===== src/rtl/jnwtr_ckdiv_pkg.sv =====
// Shared definitions for the programmable clock divider.
//   ckdiv_state_e : divider FSM states (IDLE, RUN, STOP)
//   DIV_MIN       : smallest ratio the divider will run at
//   clamp_div()   : lifts requested ratios below DIV_MIN up to DIV_MIN
package jnwtr_ckdiv_pkg;

  typedef enum logic [1:0] {
    IDLE = 2'd0,
    RUN  = 2'd1,
    STOP = 2'd2
  } ckdiv_state_e;

  localparam int unsigned DIV_MIN = 2;

  // Ratios 0 and 1 cannot produce a high and a low phase, so they run as 2.
  function automatic logic [31:0] clamp_div(input logic [31:0] d);
    return (d < 32'(DIV_MIN)) ? 32'(DIV_MIN) : d;
  endfunction

endpackage


===== src/rtl/jnwtr_ckdivn.sv =====
// Programmable integer clock divider with a glitch-free stop.
// Divides CK by the active ratio N into CKO. The high phase is H = (N+1)>>1
// cycles and the low phase is N-H cycles. A stop request never truncates a
// period; the divider parks at the next period boundary.
//
// Ports:
//   CK        in   clock, all logic on posedge
//   RN        in   synchronous active-low reset
//   EN        in   run request (level)
//   DIV       in   requested ratio, captured when LOAD=1
//   LOAD      in   one-cycle strobe capturing DIV into the pending register
//   CKO       out  divided clock (registered)
//   CKO_PLS   out  one-cycle pulse in the first CK cycle of each CKO period
//   ACK       out  one-cycle pulse when the pending ratio becomes active
//   DIV_ACT   out  currently active ratio
//   RUNNING   out  high in RUN and STOP
//   DBG_STATE out  FSM state, for observation only
//
// Ratio handshake: LOAD is a fire-and-forget request (no back-pressure). A
// captured ratio stays pending until the first period boundary after the
// capture edge (or the next edge while idle), where it becomes active and
// ACK pulses once. A LOAD while a ratio is pending replaces that ratio and
// still yields a single ACK.
module jnwtr_ckdivn
  import jnwtr_ckdiv_pkg::*;
#(
  parameter int DIV_W   = 8,
  parameter int DIV_RST = 2
) (
  input  logic             CK,
  input  logic             RN,
  input  logic             EN,
  input  logic [DIV_W-1:0] DIV,
  input  logic             LOAD,
  output logic             CKO,
  output logic             CKO_PLS,
  output logic             ACK,
  output logic [DIV_W-1:0] DIV_ACT,
  output logic             RUNNING,
  output logic [1:0]       DBG_STATE
);

  localparam logic [DIV_W-1:0] DIV_RST_W = DIV_W'(DIV_RST);
  localparam logic [DIV_W-1:0] ONE_W     = DIV_W'(1);
  localparam logic [DIV_W:0]   ONE_W1    = (DIV_W+1)'(1);

  ckdiv_state_e     state_q;
  logic [DIV_W-1:0] cnt_q;
  logic             cko_q;
  logic             pls_q;
  logic             ack_q;
  logic             run_q;
  logic [DIV_W-1:0] div_act_q;
  logic [DIV_W-1:0] pend_q;
  logic             pend_vld_q;

  logic [DIV_W-1:0] cnt_d;
  logic [DIV_W:0]   high_len;
  logic             boundary;
  logic             apply;
  logic [DIV_W-1:0] div_clamped;

  // One extra bit so (N+1) does not wrap for the largest ratio.
  assign high_len    = ({1'b0, div_act_q} + ONE_W1) >> 1;
  assign cnt_d       = (cnt_q == div_act_q - ONE_W) ? '0 : cnt_q + ONE_W;
  assign boundary    = (state_q != IDLE) && (cnt_d == '0);
  // pend_vld_q only becomes visible the edge after a LOAD, so a LOAD that
  // coincides with a boundary is naturally held for the following one.
  assign apply       = pend_vld_q && ((state_q == IDLE) || boundary);
  assign div_clamped = DIV_W'(clamp_div(32'(DIV)));

  always_ff @(posedge CK) begin
    if (!RN) begin
      state_q    <= IDLE;
      cnt_q      <= '0;
      cko_q      <= 1'b0;
      pls_q      <= 1'b0;
      ack_q      <= 1'b0;
      run_q      <= 1'b0;
      div_act_q  <= DIV_RST_W;
      pend_q     <= DIV_RST_W;
      pend_vld_q <= 1'b0;
    end else begin
      ack_q <= apply;
      if (apply) begin
        div_act_q <= pend_q;
      end
      // A fresh capture wins over clearing: it belongs to a later boundary.
      if (LOAD) begin
        pend_q     <= div_clamped;
        pend_vld_q <= 1'b1;
      end else if (apply) begin
        pend_vld_q <= 1'b0;
      end

      case (state_q)
        IDLE: begin
          if (EN) begin
            state_q <= RUN;
            cnt_q   <= '0;
            cko_q   <= 1'b1;
            pls_q   <= 1'b1;
            run_q   <= 1'b1;
          end else begin
            cko_q <= 1'b0;
            pls_q <= 1'b0;
            run_q <= 1'b0;
          end
        end
        RUN, STOP: begin
          if ((state_q == STOP) && boundary && !EN) begin
            state_q <= IDLE;
            cnt_q   <= '0;
            cko_q   <= 1'b0;
            pls_q   <= 1'b0;
            run_q   <= 1'b0;
          end else begin
            // STOP keeps counting exactly like RUN, so re-raising EN
            // resumes with no phase disturbance.
            state_q <= EN ? RUN : STOP;
            cnt_q   <= cnt_d;
            cko_q   <= ({1'b0, cnt_d} < high_len);
            pls_q   <= boundary;
            run_q   <= 1'b1;
          end
        end
        default: begin
          state_q <= IDLE;
          cnt_q   <= '0;
          cko_q   <= 1'b0;
          pls_q   <= 1'b0;
          run_q   <= 1'b0;
        end
      endcase
    end
  end

  assign CKO       = cko_q;
  assign CKO_PLS   = pls_q;
  assign ACK       = ack_q;
  assign DIV_ACT   = div_act_q;
  assign RUNNING   = run_q;
  assign DBG_STATE = state_q;

endmodule


===== config.mk =====
export PLATFORM = ihp-sg13g2
export DESIGN_NAME = jnwtr_ckdivn
export DESIGN_NICKNAME = d
export VERILOG_FILES = /design/src/rtl/jnwtr_ckdiv_pkg.sv /design/src/rtl/jnwtr_ckdivn.sv
export SDC_FILE = /design/constraint.sdc
export NUM_CORES = 1
export LEC_CHECK = 0
export ABC_CLOCK_PERIOD_IN_PS = 3800
export BUFFER_PORTS_ARGS = -buffer_cell sg13g2_buf_4
export CAP_MARGIN = 20
export CORE_ASPECT_RATIO = 0.6
export CORE_UTILIZATION = 50
export DETAILED_ROUTE_END_ITERATION = 16
export PLACE_DENSITY = 0.79
export RECOVER_POWER = 50
export SLEW_MARGIN = 0
export SYNTH_ARGS = -nofsm -noshare
export SYNTH_HDL_FRONTEND = slang
export SYNTH_SLANG_ARGS = --single-unit

===== constraint.sdc =====
create_clock -name CK -period 3.8 [get_ports CK]
set_input_delay 0.19 -clock CK [delete_from_list [all_inputs] [get_ports CK]]
set_output_delay 0.19 -clock CK [all_outputs]
set_load 0.01 [all_outputs]

# Word level (Yosys, flattened, before mapping)
# Index checks and enable logic that the tools add are counted.
# word_totals
ff_bits	31
output_inout_bits	14
word_cells	47
# classes
eq_ne	4
magnitude_cmp	2
n_reduce_logical	11
addsub	3
mux	18
# ops
operator	n
2-to-1 mux 8 bit	4
case mux 8 bit (2 select lines)	1
adder 8 x 1 -> 9 bit, second input constant	1
adder 8 x 1 -> 8 bit, second input constant	1
== test 8 bit	1
logical NOT 8 bit	1
< comparator 8 x 2 -> 1 bit, second input constant	1
< comparator 8 bit	1
subtractor 8 x 1 -> 8 bit, second input constant	1
2-to-1 mux 1 bit	6
2-to-1 mux 2 bit	3
case mux 1 bit (2 select lines)	3
logical AND 1 bit	4
case mux 2 bit (2 select lines)	1
nonzero test 2 bit	2
== test 2 x 1 -> 1 bit, second input constant	1
== test 2 bit, second input constant	1
logical NOT 2 bit	1
inequality test 2 bit, second input constant	1
OR reduction 2 bit	1
logical NOT 1 bit	1
logical OR 1 bit	1

# Logic depth before layout (Yosys ltp)
# Gate-level depths: netlist of the first run.
# logic_depth
word_depth	9
mapped_depth	12
ltp_nobuf	9

# Worst setup path after synthesis of the first run
# Ideal clock, no wire load.
# synth_timing
path_type	reg-to-reg
start	reg div_act_q[0] (netlist: DIV_ACT[0])
end	reg div_act_q[5] (netlist: DIV_ACT[5])
synth_period_minus_slack_ns	1.706
arrival_time_ns	1.589
n_path_buf	2
setup_ns	0.117
stages_incl_launch_ff	12
setup_slack_ns	2.094
path_cell_list	dfrbpq_1 -> buf_8 -> or4_1 -> nor3_2 -> xnor2_1 -> a221oi_1 -> or2_1 -> nand2_1 -> o21ai_1 -> buf_8 -> mux2_2 -> and2_1
# synth_via
elab_chain_len	7
# synth_lines
element	line_no	source
start: declaration	jnwtr_ckdivn.sv:53	logic [DIV_W-1:0] div_act_q;
start signal: assignment	jnwtr_ckdivn.sv:86	div_act_q <= pend_q;
subtractor 8 x 1 -> 8 bit	jnwtr_ckdivn.sv:65	assign cnt_d = (cnt_q == div_act_q - ONE_W) ? '0 : cnt_q + ONE_W;
== test 8 bit	jnwtr_ckdivn.sv:65	
2-to-1 mux 8 bit	jnwtr_ckdivn.sv:65	
logical NOT 8 bit	jnwtr_ckdivn.sv:66	assign boundary = (state_q != IDLE) && (cnt_d == '0);
logical AND 1 bit	jnwtr_ckdivn.sv:66	
logical OR 1 bit	jnwtr_ckdivn.sv:69	assign apply = pend_vld_q && ((state_q == IDLE) || boundary);
logical AND 1 bit	jnwtr_ckdivn.sv:69	
# No other way between the ends.
# A chain may end at the register's enable or synchronous reset.

# Final worst setup path of the first run
# layout_timing
start	reg div_act_q[0] (netlist: DIV_ACT[0])
end	reg div_act_q[3] (netlist: DIV_ACT[3])
# Same word-level chain as after synthesis.

==> results of run 1 <==
## per-stage QoR
step / worst slack, ns / hold slack [ns] / area, µm² / util (%)
after floorplan: 2.09 / 0.272 / 4120 / -
after global placement: 1.73 / 0.288 / 4350 / 59.6
after detailed placement: 1.61 / 0.292 / 4350 / 59.6
after CTS: 1.60 / 0.111 / 4490 / 61.4
after global routing: 1.45 / 0.101 / 4450 / 60.9
final: 1.60 / 0.124 / 4450 / 60.9
## cell usage after synthesis (8+ instances only)
cell type  number  area, µm²
a22oi_1        14        152
a21oi_1        17        154
nand2_1        23        167
a21o_1          8        102
nor2_1         26        189
dfrbpq_1       31       1520
xnor2_1        11        160
nand3_1        13        118
buf_8           8        189
inv_1          13       70.8
o21ai_1        15        136
and2_1         15        136
## power groups by stage
stage / sequential (W) / combinational [W] / clock (W)
2_1_floorplan: 0.000463 / 0.0000577 / 0
3_3_place_gp: 0.000464 / 0.0000750 / 0
3_5_place_dp: 0.000464 / 0.0000763 / 0
4_1_cts: 0.000460 / 0.0000767 / 0.000173
5_1_grt: 0.000460 / 0.0000842 / 0.000185
6_report: 0.000459 / 0.0000753 / 0.000166
## area by class of cell
type	instances	share of cell area, %
Clock buffer	9	2.93
Clock inverter	1	0.122
Inverter	13	1.59
Multi-Input combinational cell	198	45.9
Sequential cell	31	34.1
Tie cell	31	5.05
Timing Repair Buffer	43	10.3
## state kept, by name (all words and copies together) (netlist names)
name	flops
DIV_ACT	8
pend_q	8
ACK	1
CKO	1
pend_vld_q	1
RUNNING	1
DBG_STATE	2
CKO_PLS	1
cnt_q	8
## per-layer routing
layer   GRT usage (%)  routed length (µm)  share of wire [%]  up-vias
Metal5              0                   0                  0        -
Metal1              -                   -                  -     1028
Metal2           16.2                3430                 49      828
Metal3           11.5                3370                 48       43
Metal4              0                 183                2.6        0
## worst paths after layout
path,startpoint,end,slack [ns]
worst max-delay path,DIV_ACT[0],DIV_ACT[3],1.60
worst min-delay path,EN,DBG_STATE[0],0.12
worst max register to register,DIV_ACT[0],DIV_ACT[3],1.60
worst min register to register,DBG_STATE[0],DBG_STATE[0],0.28
## critical path: stages (launching register included)
cell	delay [ns]
dfrbpq_1	0.24
or4_1	0.26
nor3_2	0.13
xnor2_1	0.09
a221oi_1	0.22
or2_1	0.24
nand2_1	0.13
o21ai_1	0.28
buf_1	0.22
mux2_2	0.21
and2_1	0.07
## kinds of logic (layout without fill, tap and decap cells)
family | Yosys count | count (layout) | share of synthesized area [%]
simple gates | 115 | 115 | 26.6
flops | 31 | 31 | 38.9
other cells | 1 | 31 | 0.186
compound gates | 60 | 60 | 16.2
buf+inv | 27 | 66 | 8.42
xor+xnor | 14 | 14 | 5.21
mux | 9 | 9 | 4.51
## placed cells by master (no fill, tap or decap), drive strengths merged, types with 6 or more instances in the layout
cell / count
buf: 43
nand3: 13
nand2: 23
dfrbpq: 31
inv: 14
dlygate4sd2: 9
xnor2: 11
and2: 15
mux2: 9
a22oi: 14
nor2: 26
a21oi: 17
nand2b: 7
a21o: 8
a221oi: 6
tiehi: 31
o21ai: 15
or2: 7
==> impl_metrics.tcl, run 1 <==
set metrics [dict create \
    status "complete, no violations" \
    first_global_vias 1958 \
    nWellTaps 0 \
    fmax_mhz 455 \
    ant_nets 0 \
    drv_fanout 0 \
    cts_buffer_depth 2 \
    nets 339 \
    multi_input_area_um2 2050 \
    final_max_slew_viol_count 0 \
    start_util_pct 53.4 \
    grtUsageTotal_pct 6.80 \
    required_ns 3.92 \
    arrival_ns 2.31 \
    diodes 0 \
    fillers 408 \
    grt_max_degree 9 \
    worstSetupPathType "flop to flop" \
    post_drt_wl_per_cell_um 21.4 \
    fin_setup_tns_ns 0 \
    place.gp.congestion 0.509 \
    seq_area_frac_synth_pct 38.9 \
    wl_mm 6.98 \
    worst-path-max-fanout 8 \
    rsz0062_at_grt "false" \
    clk_pin_slew_worst_paths_ns 0.04 \
    yosysWarnings 1 \
    cts_max_level 3 \
    ctsHoldBuffers 0 \
    cts-buffers-inserted 9 \
    setup_viol 0 \
    cts_tree "done" \
    dieHeight_um 103 \
    min_period_ns 2.20 \
    combinationalPowerShare_pct 10.7 \
    placementRows 17 \
    critPathCaptureType "flop" \
    drcViolationCount 0 \
    pwr-share-clk_pct 23.7 \
    hold_depth 3 \
    worst_setup_path_start_kind "flop" \
    die-area_um2 15400 \
    finalHoldViolCount 0 \
    placed_cells 316 \
    avgSynthCellArea_um2 15.2 \
    drt_first_pass_iters 6 \
    ys.flop_type "dfrbpq_1" \
    overflow 0 \
    cts.repair.resized 0 \
    grt_pass1_wl_mm 11.8 \
    netlist-cell-type-count 36 \
    powerDensity_nw_per_um2 157 \
    p_sw_w 0.000124 \
    slew_headroom_pct 87.6 \
    io_buffers 25 \
    cts.sinks 31 \
    via_per_inst 5.83 \
    worstHoldPathType "input pin to flop" \
    skew_ns 0.00526 \
    drive_above_1_share_pct 10.1 \
    seqPwrFrac_pct 65.6 \
    internal-power_w 0.000576 \
    boundaryPins 26 \
    num_vias 1899 \
    die_x_um 149 \
    core_um2 7310 \
    syn_inst 257 \
    drt_iter0_drc 183 \
    seqCellArea_um2 1520 \
    dpl.hpwl_mm 5.47 \
    p_sw_share_pct 17.7 \
    leakagePower_nw 195 \
    syn_to_final_growth_pct 14.2 \
    syn-cell-area_um2 3900 \
    grt_antenna_before_repair 0 \
    cts_setup_buffers 0 \
    cts-root-buf "buf_4" \
    total_power_w 0.000700 \
    rr_worst_depth 10 \
    post-route-period-util_pct 57.8 \
    tightest_slew_ns 0.311 \
    finalNonFillerCells 326 \
    ys_ff_latch 31 \
    maxCapViolations 0 \
    clk-insertion-delay-late_ns 0.23 \
    irDropWorstVdd_uv 1900 \
]
(Power assumes the default switching activity.)
==> run 2: changes to the inputs <==
Settings changed: ABC_AREA set to 1, ABC_CLOCK_PERIOD_IN_PS 3800 to 1900, PLACE_DENSITY 0.79 to 0.82.
Clock period 3.8 ns to 1.9 ns, I/O delays scaled along.
==> run 2 against run 1 <==
  * The flow now finishes with violations (setup timing)
  * Critical path depth increased by 10
  * Power rose by 120%
  * Utilization is 7.8 points higher
  * Final area up 0.81%
  * Critical path type unchanged
==> impl_metrics.tcl, run 2 <==
set metrics [dict create \
    netlist-cell-type-count 29 \
    grt_pass1_wl_mm 10.7 \
    diodes 0 \
    worst-path-max-fanout 5 \
    cts-root-buf "buf_4" \
    cts_tree "done" \
    clk_pin_slew_worst_paths_ns 0.04 \
    maxCapViolations 0 \
    synth.most_common_cell "nand2_1" \
    nets 364 \
    ys.flop_type "dfrbpq_1" \
    num_vias 1836 \
    whs_ns 0.0237 \
    clk-insertion-delay-late_ns 0.23 \
    nWellTaps 0 \
    worstHoldPathType "input pin to flop" \
    ys_top_cells_by_count "52 x nand2_1, 31 x dfrbpq_1, 29 x inv_1, 27 x a21oi_1, 24 x nor2_1" \
    ys_ff_latch 31 \
    cts_buffer_depth 2 \
    final_cell_mix "48 x nand2_1, 31 x tiehi, 30 x inv_1, 30 x buf_1, 29 x dfrbpq_1" \
    avgSynthCellArea_um2 13.6 \
    start_util_pct 53.9 \
    final_common_cell "nand2_1" \
    ant_nets 0 \
    cts_max_level 3 \
    cts.sinks 31 \
    irDropWorstVdd_uv 4510 \
    post-route-period-util_pct 101 \
    first_global_vias 1777 \
    grt_antenna_before_repair 0 \
    dpl.hpwl_mm 5.34 \
    place.gp.congestion 0.478 \
    seq_area_frac_synth_pct 43.2 \
    violations "setup timing" \
    yosysWarnings 1 \
    fmax_mhz 521 \
    setup_viol 4 \
    die-area_um2 14300 \
    grtUsageTotal_pct 6.88 \
    total_power_w 0.00151 \
    leakagePower_nw 148 \
    required_ns 2.01 \
    boundaryPins 26 \
    drt_iter0_drc 132 \
    drv_fanout 0 \
    status "finished with violations" \
    die_x_um 143 \
    yosysTopAreaCell "dfrbpq_1" \
    io_buffers 25 \
    final_max_slew_viol_count 0 \
    placementRows 16 \
    dieHeight_um 100 \
    syn_inst 258 \
    yosys-top-cells-area "dfrbpq_1 43%, nand2_1 11%, a21oi_1 7.0%" \
    skew_ns 0.00723 \
    drive_above_1_share_pct 18.8 \
    arrival_ns 2.03 \
    overflow 0 \
    worstSetupPathType "flop to flop" \
    critPathCaptureType "flop" \
    drt_first_pass_iters 4 \
    worst_slack_ns -0.0190 \
    dpl_worst_slack_ns -0.127 \
    synth.top_cell.area_share_pct 43.2 \
    rsz0062_at_grt "true" \
    via_per_inst 5.23 \
    syn-cell-area_um2 3520 \
    fillers 347 \
    slew_headroom_pct 84.7 \
    placed_cells 327 \
    grt_max_degree 9 \
    core_um2 6530 \
    finalNonFillerCells 351 \
    drcViolationCount 0 \
    powerDensity_nw_per_um2 335 \
    tightest_slew_ns 0.383 \
    cts-buffers-inserted 9 \
    wl_mm 6.84 \
    post_drt_wl_per_cell_um 19.5 \
    finalHoldViolCount 0 \
    syn_to_final_growth_pct 27.6 \
    worst_setup_path_start_kind "flop" \
    min_period_ns 1.92 \
]
==> run 2: cell types whose count changed in the layout (fill, tap and decap cells not counted), moves of 8 or more <==
cell / change
a22oi_1: -11
nand2_1: +25
buf_4: +8
and2_1: -13
nand2_2: +9
nor2_2: +8
inv_1: +16
a21oi_1: +8
==> run 2: per-stage QoR <==
| step | util [%] | TNS [ns] | cell area [µm²] |
|---|---|---|---|
| finish | 68.8 | -0.0453 | 4490 |
| floorplan | - | 0 | 3740 |
| detailed placement | 64.2 | -0.768 | 4190 |
| global placement | 64.2 | 0 | 4190 |
| CTS | 66.8 | 0 | 4360 |
| global route | 68.8 | -2.07 | 4490 |
==> run 2: worst max-delay path, cell delays in order (launching register included) <==
cell,delay (ns)
dfrbpq_2,0.21
nor2_2,0.09
buf_2,0.10
nand2_1,0.09
nand2_1,0.08
nand2_1,0.06
nand2_1,0.04
nand2_1,0.06
nor2_2,0.09
nand2_2,0.07
nor2b_2,0.06
nand2_2,0.09
nand2_2,0.06
inv_2,0.04
nor2_2,0.05
nand4_1,0.15
buf_1,0.11
o21ai_1,0.18
nor2_1,0.08
nand2_1,0.05
a21oi_2,0.05
==> run 2: final timing paths <==
check                   from  cells past startpoint           end  slack, ns
setup / recovery  DIV_ACT[0]                     20           CKO      -0.02
hold / removal            EN                      2  DBG_STATE[1]       0.02
setup reg to reg  DIV_ACT[0]                     20           CKO      -0.02
hold reg to reg    pend_q[4]                      2     pend_q[4]       0.33
==> run 2: kinds of logic after synthesis <==
group	count (synthesis)	synth area share, %
AO/OA/AOI/OAI	50	13.6
buffers and inverters	38	6.96
AND/OR/NAND/NOR	118	27.8
XOR/XNOR	20	8.25
flip-flops	31	43.2
other	1	0.206
==> run 2: final cells by class <==
type                    instances  area, µm²  share of cell area [%]
inverters                      32        183                    4.08
flip-flops and latches         31       1520                    33.9
clock inverters                 1       5.44                   0.121
clock buffers                   9        131                    2.91
repair buffers                 59        626                    13.9
tie cells                      31        225                    5.01
multi-input cells             188       1800                    40.0
==> run 2: routing by layer <==
layer / part of all wire (%) / routed length [µm] / global-route usage [%]
Metal4: 2.8 / 190 / 0
Metal2: 49 / 3360 / 16.4
Metal5: 0 / 0 / 0
Metal3: 48 / 3280 / 11.7
==> run 2: timing repair <==
item | in CTS | in global routing
endpoints found under the setup margin | 13 | 14
setup buffers | 3 | 11
resized for setup | 5 | 14
pin swaps | 3 | 7
hold buffers | 0 | 0
==> run 2: where the power goes <==
| part | internal [W] | switching [W] |
|---|---|---|
| Combinational | 0.000100 | 0.000136 |
| Sequential | 0.000921 | 0.0000175 |
| Clock | 0.000174 | 0.000157 |
| Total | 0.00120 | 0.000311 |
==> run 3: changes to the inputs <==
Settings changed: ABC_CLOCK_PERIOD_IN_PS 1900 to 2420, PLACE_DENSITY 0.82 to 0.79.
Clock period 1.9 ns to 2.42 ns, I/O delays scaled along.
==> run 3 against run 2 <==
  * The flow now finishes without violations
  * Setup slack better by 0.29 ns
  * Via count down 6.1%
  * Sequential power down 21%
  * Global-route usage down 0.087 points
  * Clock-buffer cell count unchanged
  * Sequential share of layout area up 2.1 points
  * Register-to-register slack better by 0.29 ns
  * Utilization down 4.1 points
  * Flip-flop and latch count unchanged
  * First-iteration DRC count down 39%
  * Clock skew down 0.0015 ns
  * Final cell count down 7.1%
  * Largest power group unchanged
==> impl_metrics.tcl, run 3 (same netlist as run 2, synthesis figures left out) <==
set metrics [dict create \
    status "complete, no violations" \
    diodes 0 \
    cts_buffer_depth 2 \
    dieHeight_um 100 \
    place.gp.congestion 0.481 \
    grtUsageTotal_pct 6.80 \
    drv_fanout 0 \
    placed_cells 315 \
    total_power_w 0.00115 \
    crit_slowest_cell "dfrbpq_1" \
    final_cell_mix "52 x nand2_1, 31 x dfrbpq_1, 31 x tiehi" \
    via_per_inst 5.29 \
    core_um2 6530 \
    clk-insertion-delay-late_ns 0.22 \
    leakagePower_nw 160 \
    io_buffers 25 \
    wl_mm 6.20 \
    grtUsagemetal4_pct 0 \
    min_period_ns 2.15 \
    die-area_um2 14300 \
    first_global_vias 1821 \
    die_x_um 143 \
    placementRows 16 \
    nets 339 \
    arrival_ns 2.26 \
    drt-metal2-wl_mm 2.97 \
    seqCellArea_um2 1520 \
    ctsHoldBuffers 0 \
    worstSetupPathType "flop to flop" \
    ant_nets 0 \
    skew_ns 0.00570 \
    path_cells "nand2_1, nand2_1, nand2_1, a21oi_1, nand2_1, nor2_1, nand2_1, nor2b_2, nand2_2, nand2_2, inv_2, nor2_2, nand4_1, nand2_2, nand2_2, buf_1, o21ai_1, a21oi_2" \
    rsz0062_at_grt "false" \
    cts-buffers-inserted 9 \
    grt_pass1_wl_mm 10.7 \
    worst_slack_ns 0.267 \
    final_common_cell "nand2_1" \
    drt_iter0_drc 81 \
    setup_viol 0 \
    fin_setup_tns_ns 0 \
    worst-path-max-fanout 8 \
    cts_max_level 3 \
    drive_above_1_share_pct 12.0 \
    critPathCaptureType "flop" \
    wl_metal4_um 132 \
    tightest_slew_ns 0.329 \
    finalNonFillerCells 326 \
    cts_setup_buffers 0 \
    finalHoldViolCount 0 \
    grt_max_degree 9 \
    required_ns 2.52 \
    drt_first_pass_iters 4 \
    powerDensity_nw_per_um2 272 \
    final_max_slew_viol_count 0 \
    start_util_pct 53.9 \
    clk_pin_slew_worst_paths_ns 0.04 \
    cts.repair.resized 0 \
    maxCapViolations 0 \
    crit_top_cell "nand2_1" \
    dpl.hpwl_mm 5.06 \
    num_vias 1724 \
    grt_antenna_before_repair 0 \
    nWellTaps 0 \
    use_metal3_pct 12.0 \
    post-route-period-util_pct 89.0 \
    multi_input_area_um2 1750 \
    gr-usage-metal2_pct 15.6 \
    irDropWorstVdd_uv 2720 \
    dpl_worst_slack_ns 0.233 \
    cts-root-buf "buf_4" \
    slowest_delay_ns 0.24 \
    worst_setup_path_start_kind "flop" \
    fmax_mhz 464 \
    cts_tree "done" \
    top_usage_layer "Metal2" \
    wl_metal3_mm 3.10 \
    fillers 359 \
    drcViolationCount 0 \
    boundaryPins 26 \
    post_drt_wl_per_cell_um 19.0 \
    syn_to_final_growth_pct 20.1 \
    whs_ns 0.0528 \
    overflow 0 \
    cts.sinks 31 \
    worstHoldPathType "input pin to flop" \
    slew_headroom_pct 86.9 \
]
[run 3: area by class of cell]
| cell class | count | share of cell area, % |
|---|---|---|
| repair buffers | 34 | 9.79 |
| multi-input cells | 188 | 41.4 |
| clock inverters | 1 | 0.129 |
| tie cells | 31 | 5.33 |
| inverters | 32 | 4.34 |
| clock buffers | 9 | 3.09 |
| flip-flops and latches | 31 | 36.0 |
[run 3: power breakdown]
group          switching (W)  internal (W)
Clock               0.000119      0.000137
Combinational      0.0000906     0.0000654
Sequential         0.0000161      0.000722
Total               0.000226      0.000924
[run 3: worst max-delay path, delay by kind of cell, from the launching register on]
family | cells | cell delay [ns]
AO/OA/AOI/OAI | 3 | 0.27
buffers and inverters | 2 | 0.22
flip-flops | 1 | 0.24
AND/OR/NAND/NOR | 13 | 1.32
[run 3: worst paths after layout]
check	startpoint	endpoint	slack, ns	cells past startpoint
worst max-delay path	DIV_ACT[1]	DIV_ACT[0]	0.27	18
worst min-delay path	EN	DBG_STATE[1]	0.05	2
worst max register to register	DIV_ACT[1]	DIV_ACT[0]	0.27	18
worst min register to register	cnt_q[3]	cnt_q[3]	0.32	2
[run 3: metal layers]
metal	vias to the layer above	part of all wire (%)
Metal5	-	0
Metal2	733	48
Metal4	0	2.1
Metal1	961	-
Metal3	30	50
[run 3: metrics by stage]
stage               util (%)  instance area [µm²]
finish                  64.7                 4220
global route            64.7                 4220
detailed placement      62.7                 4100
floorplan                  -                 3740
CTS                     64.8                 4230
global placement        62.7                 4100
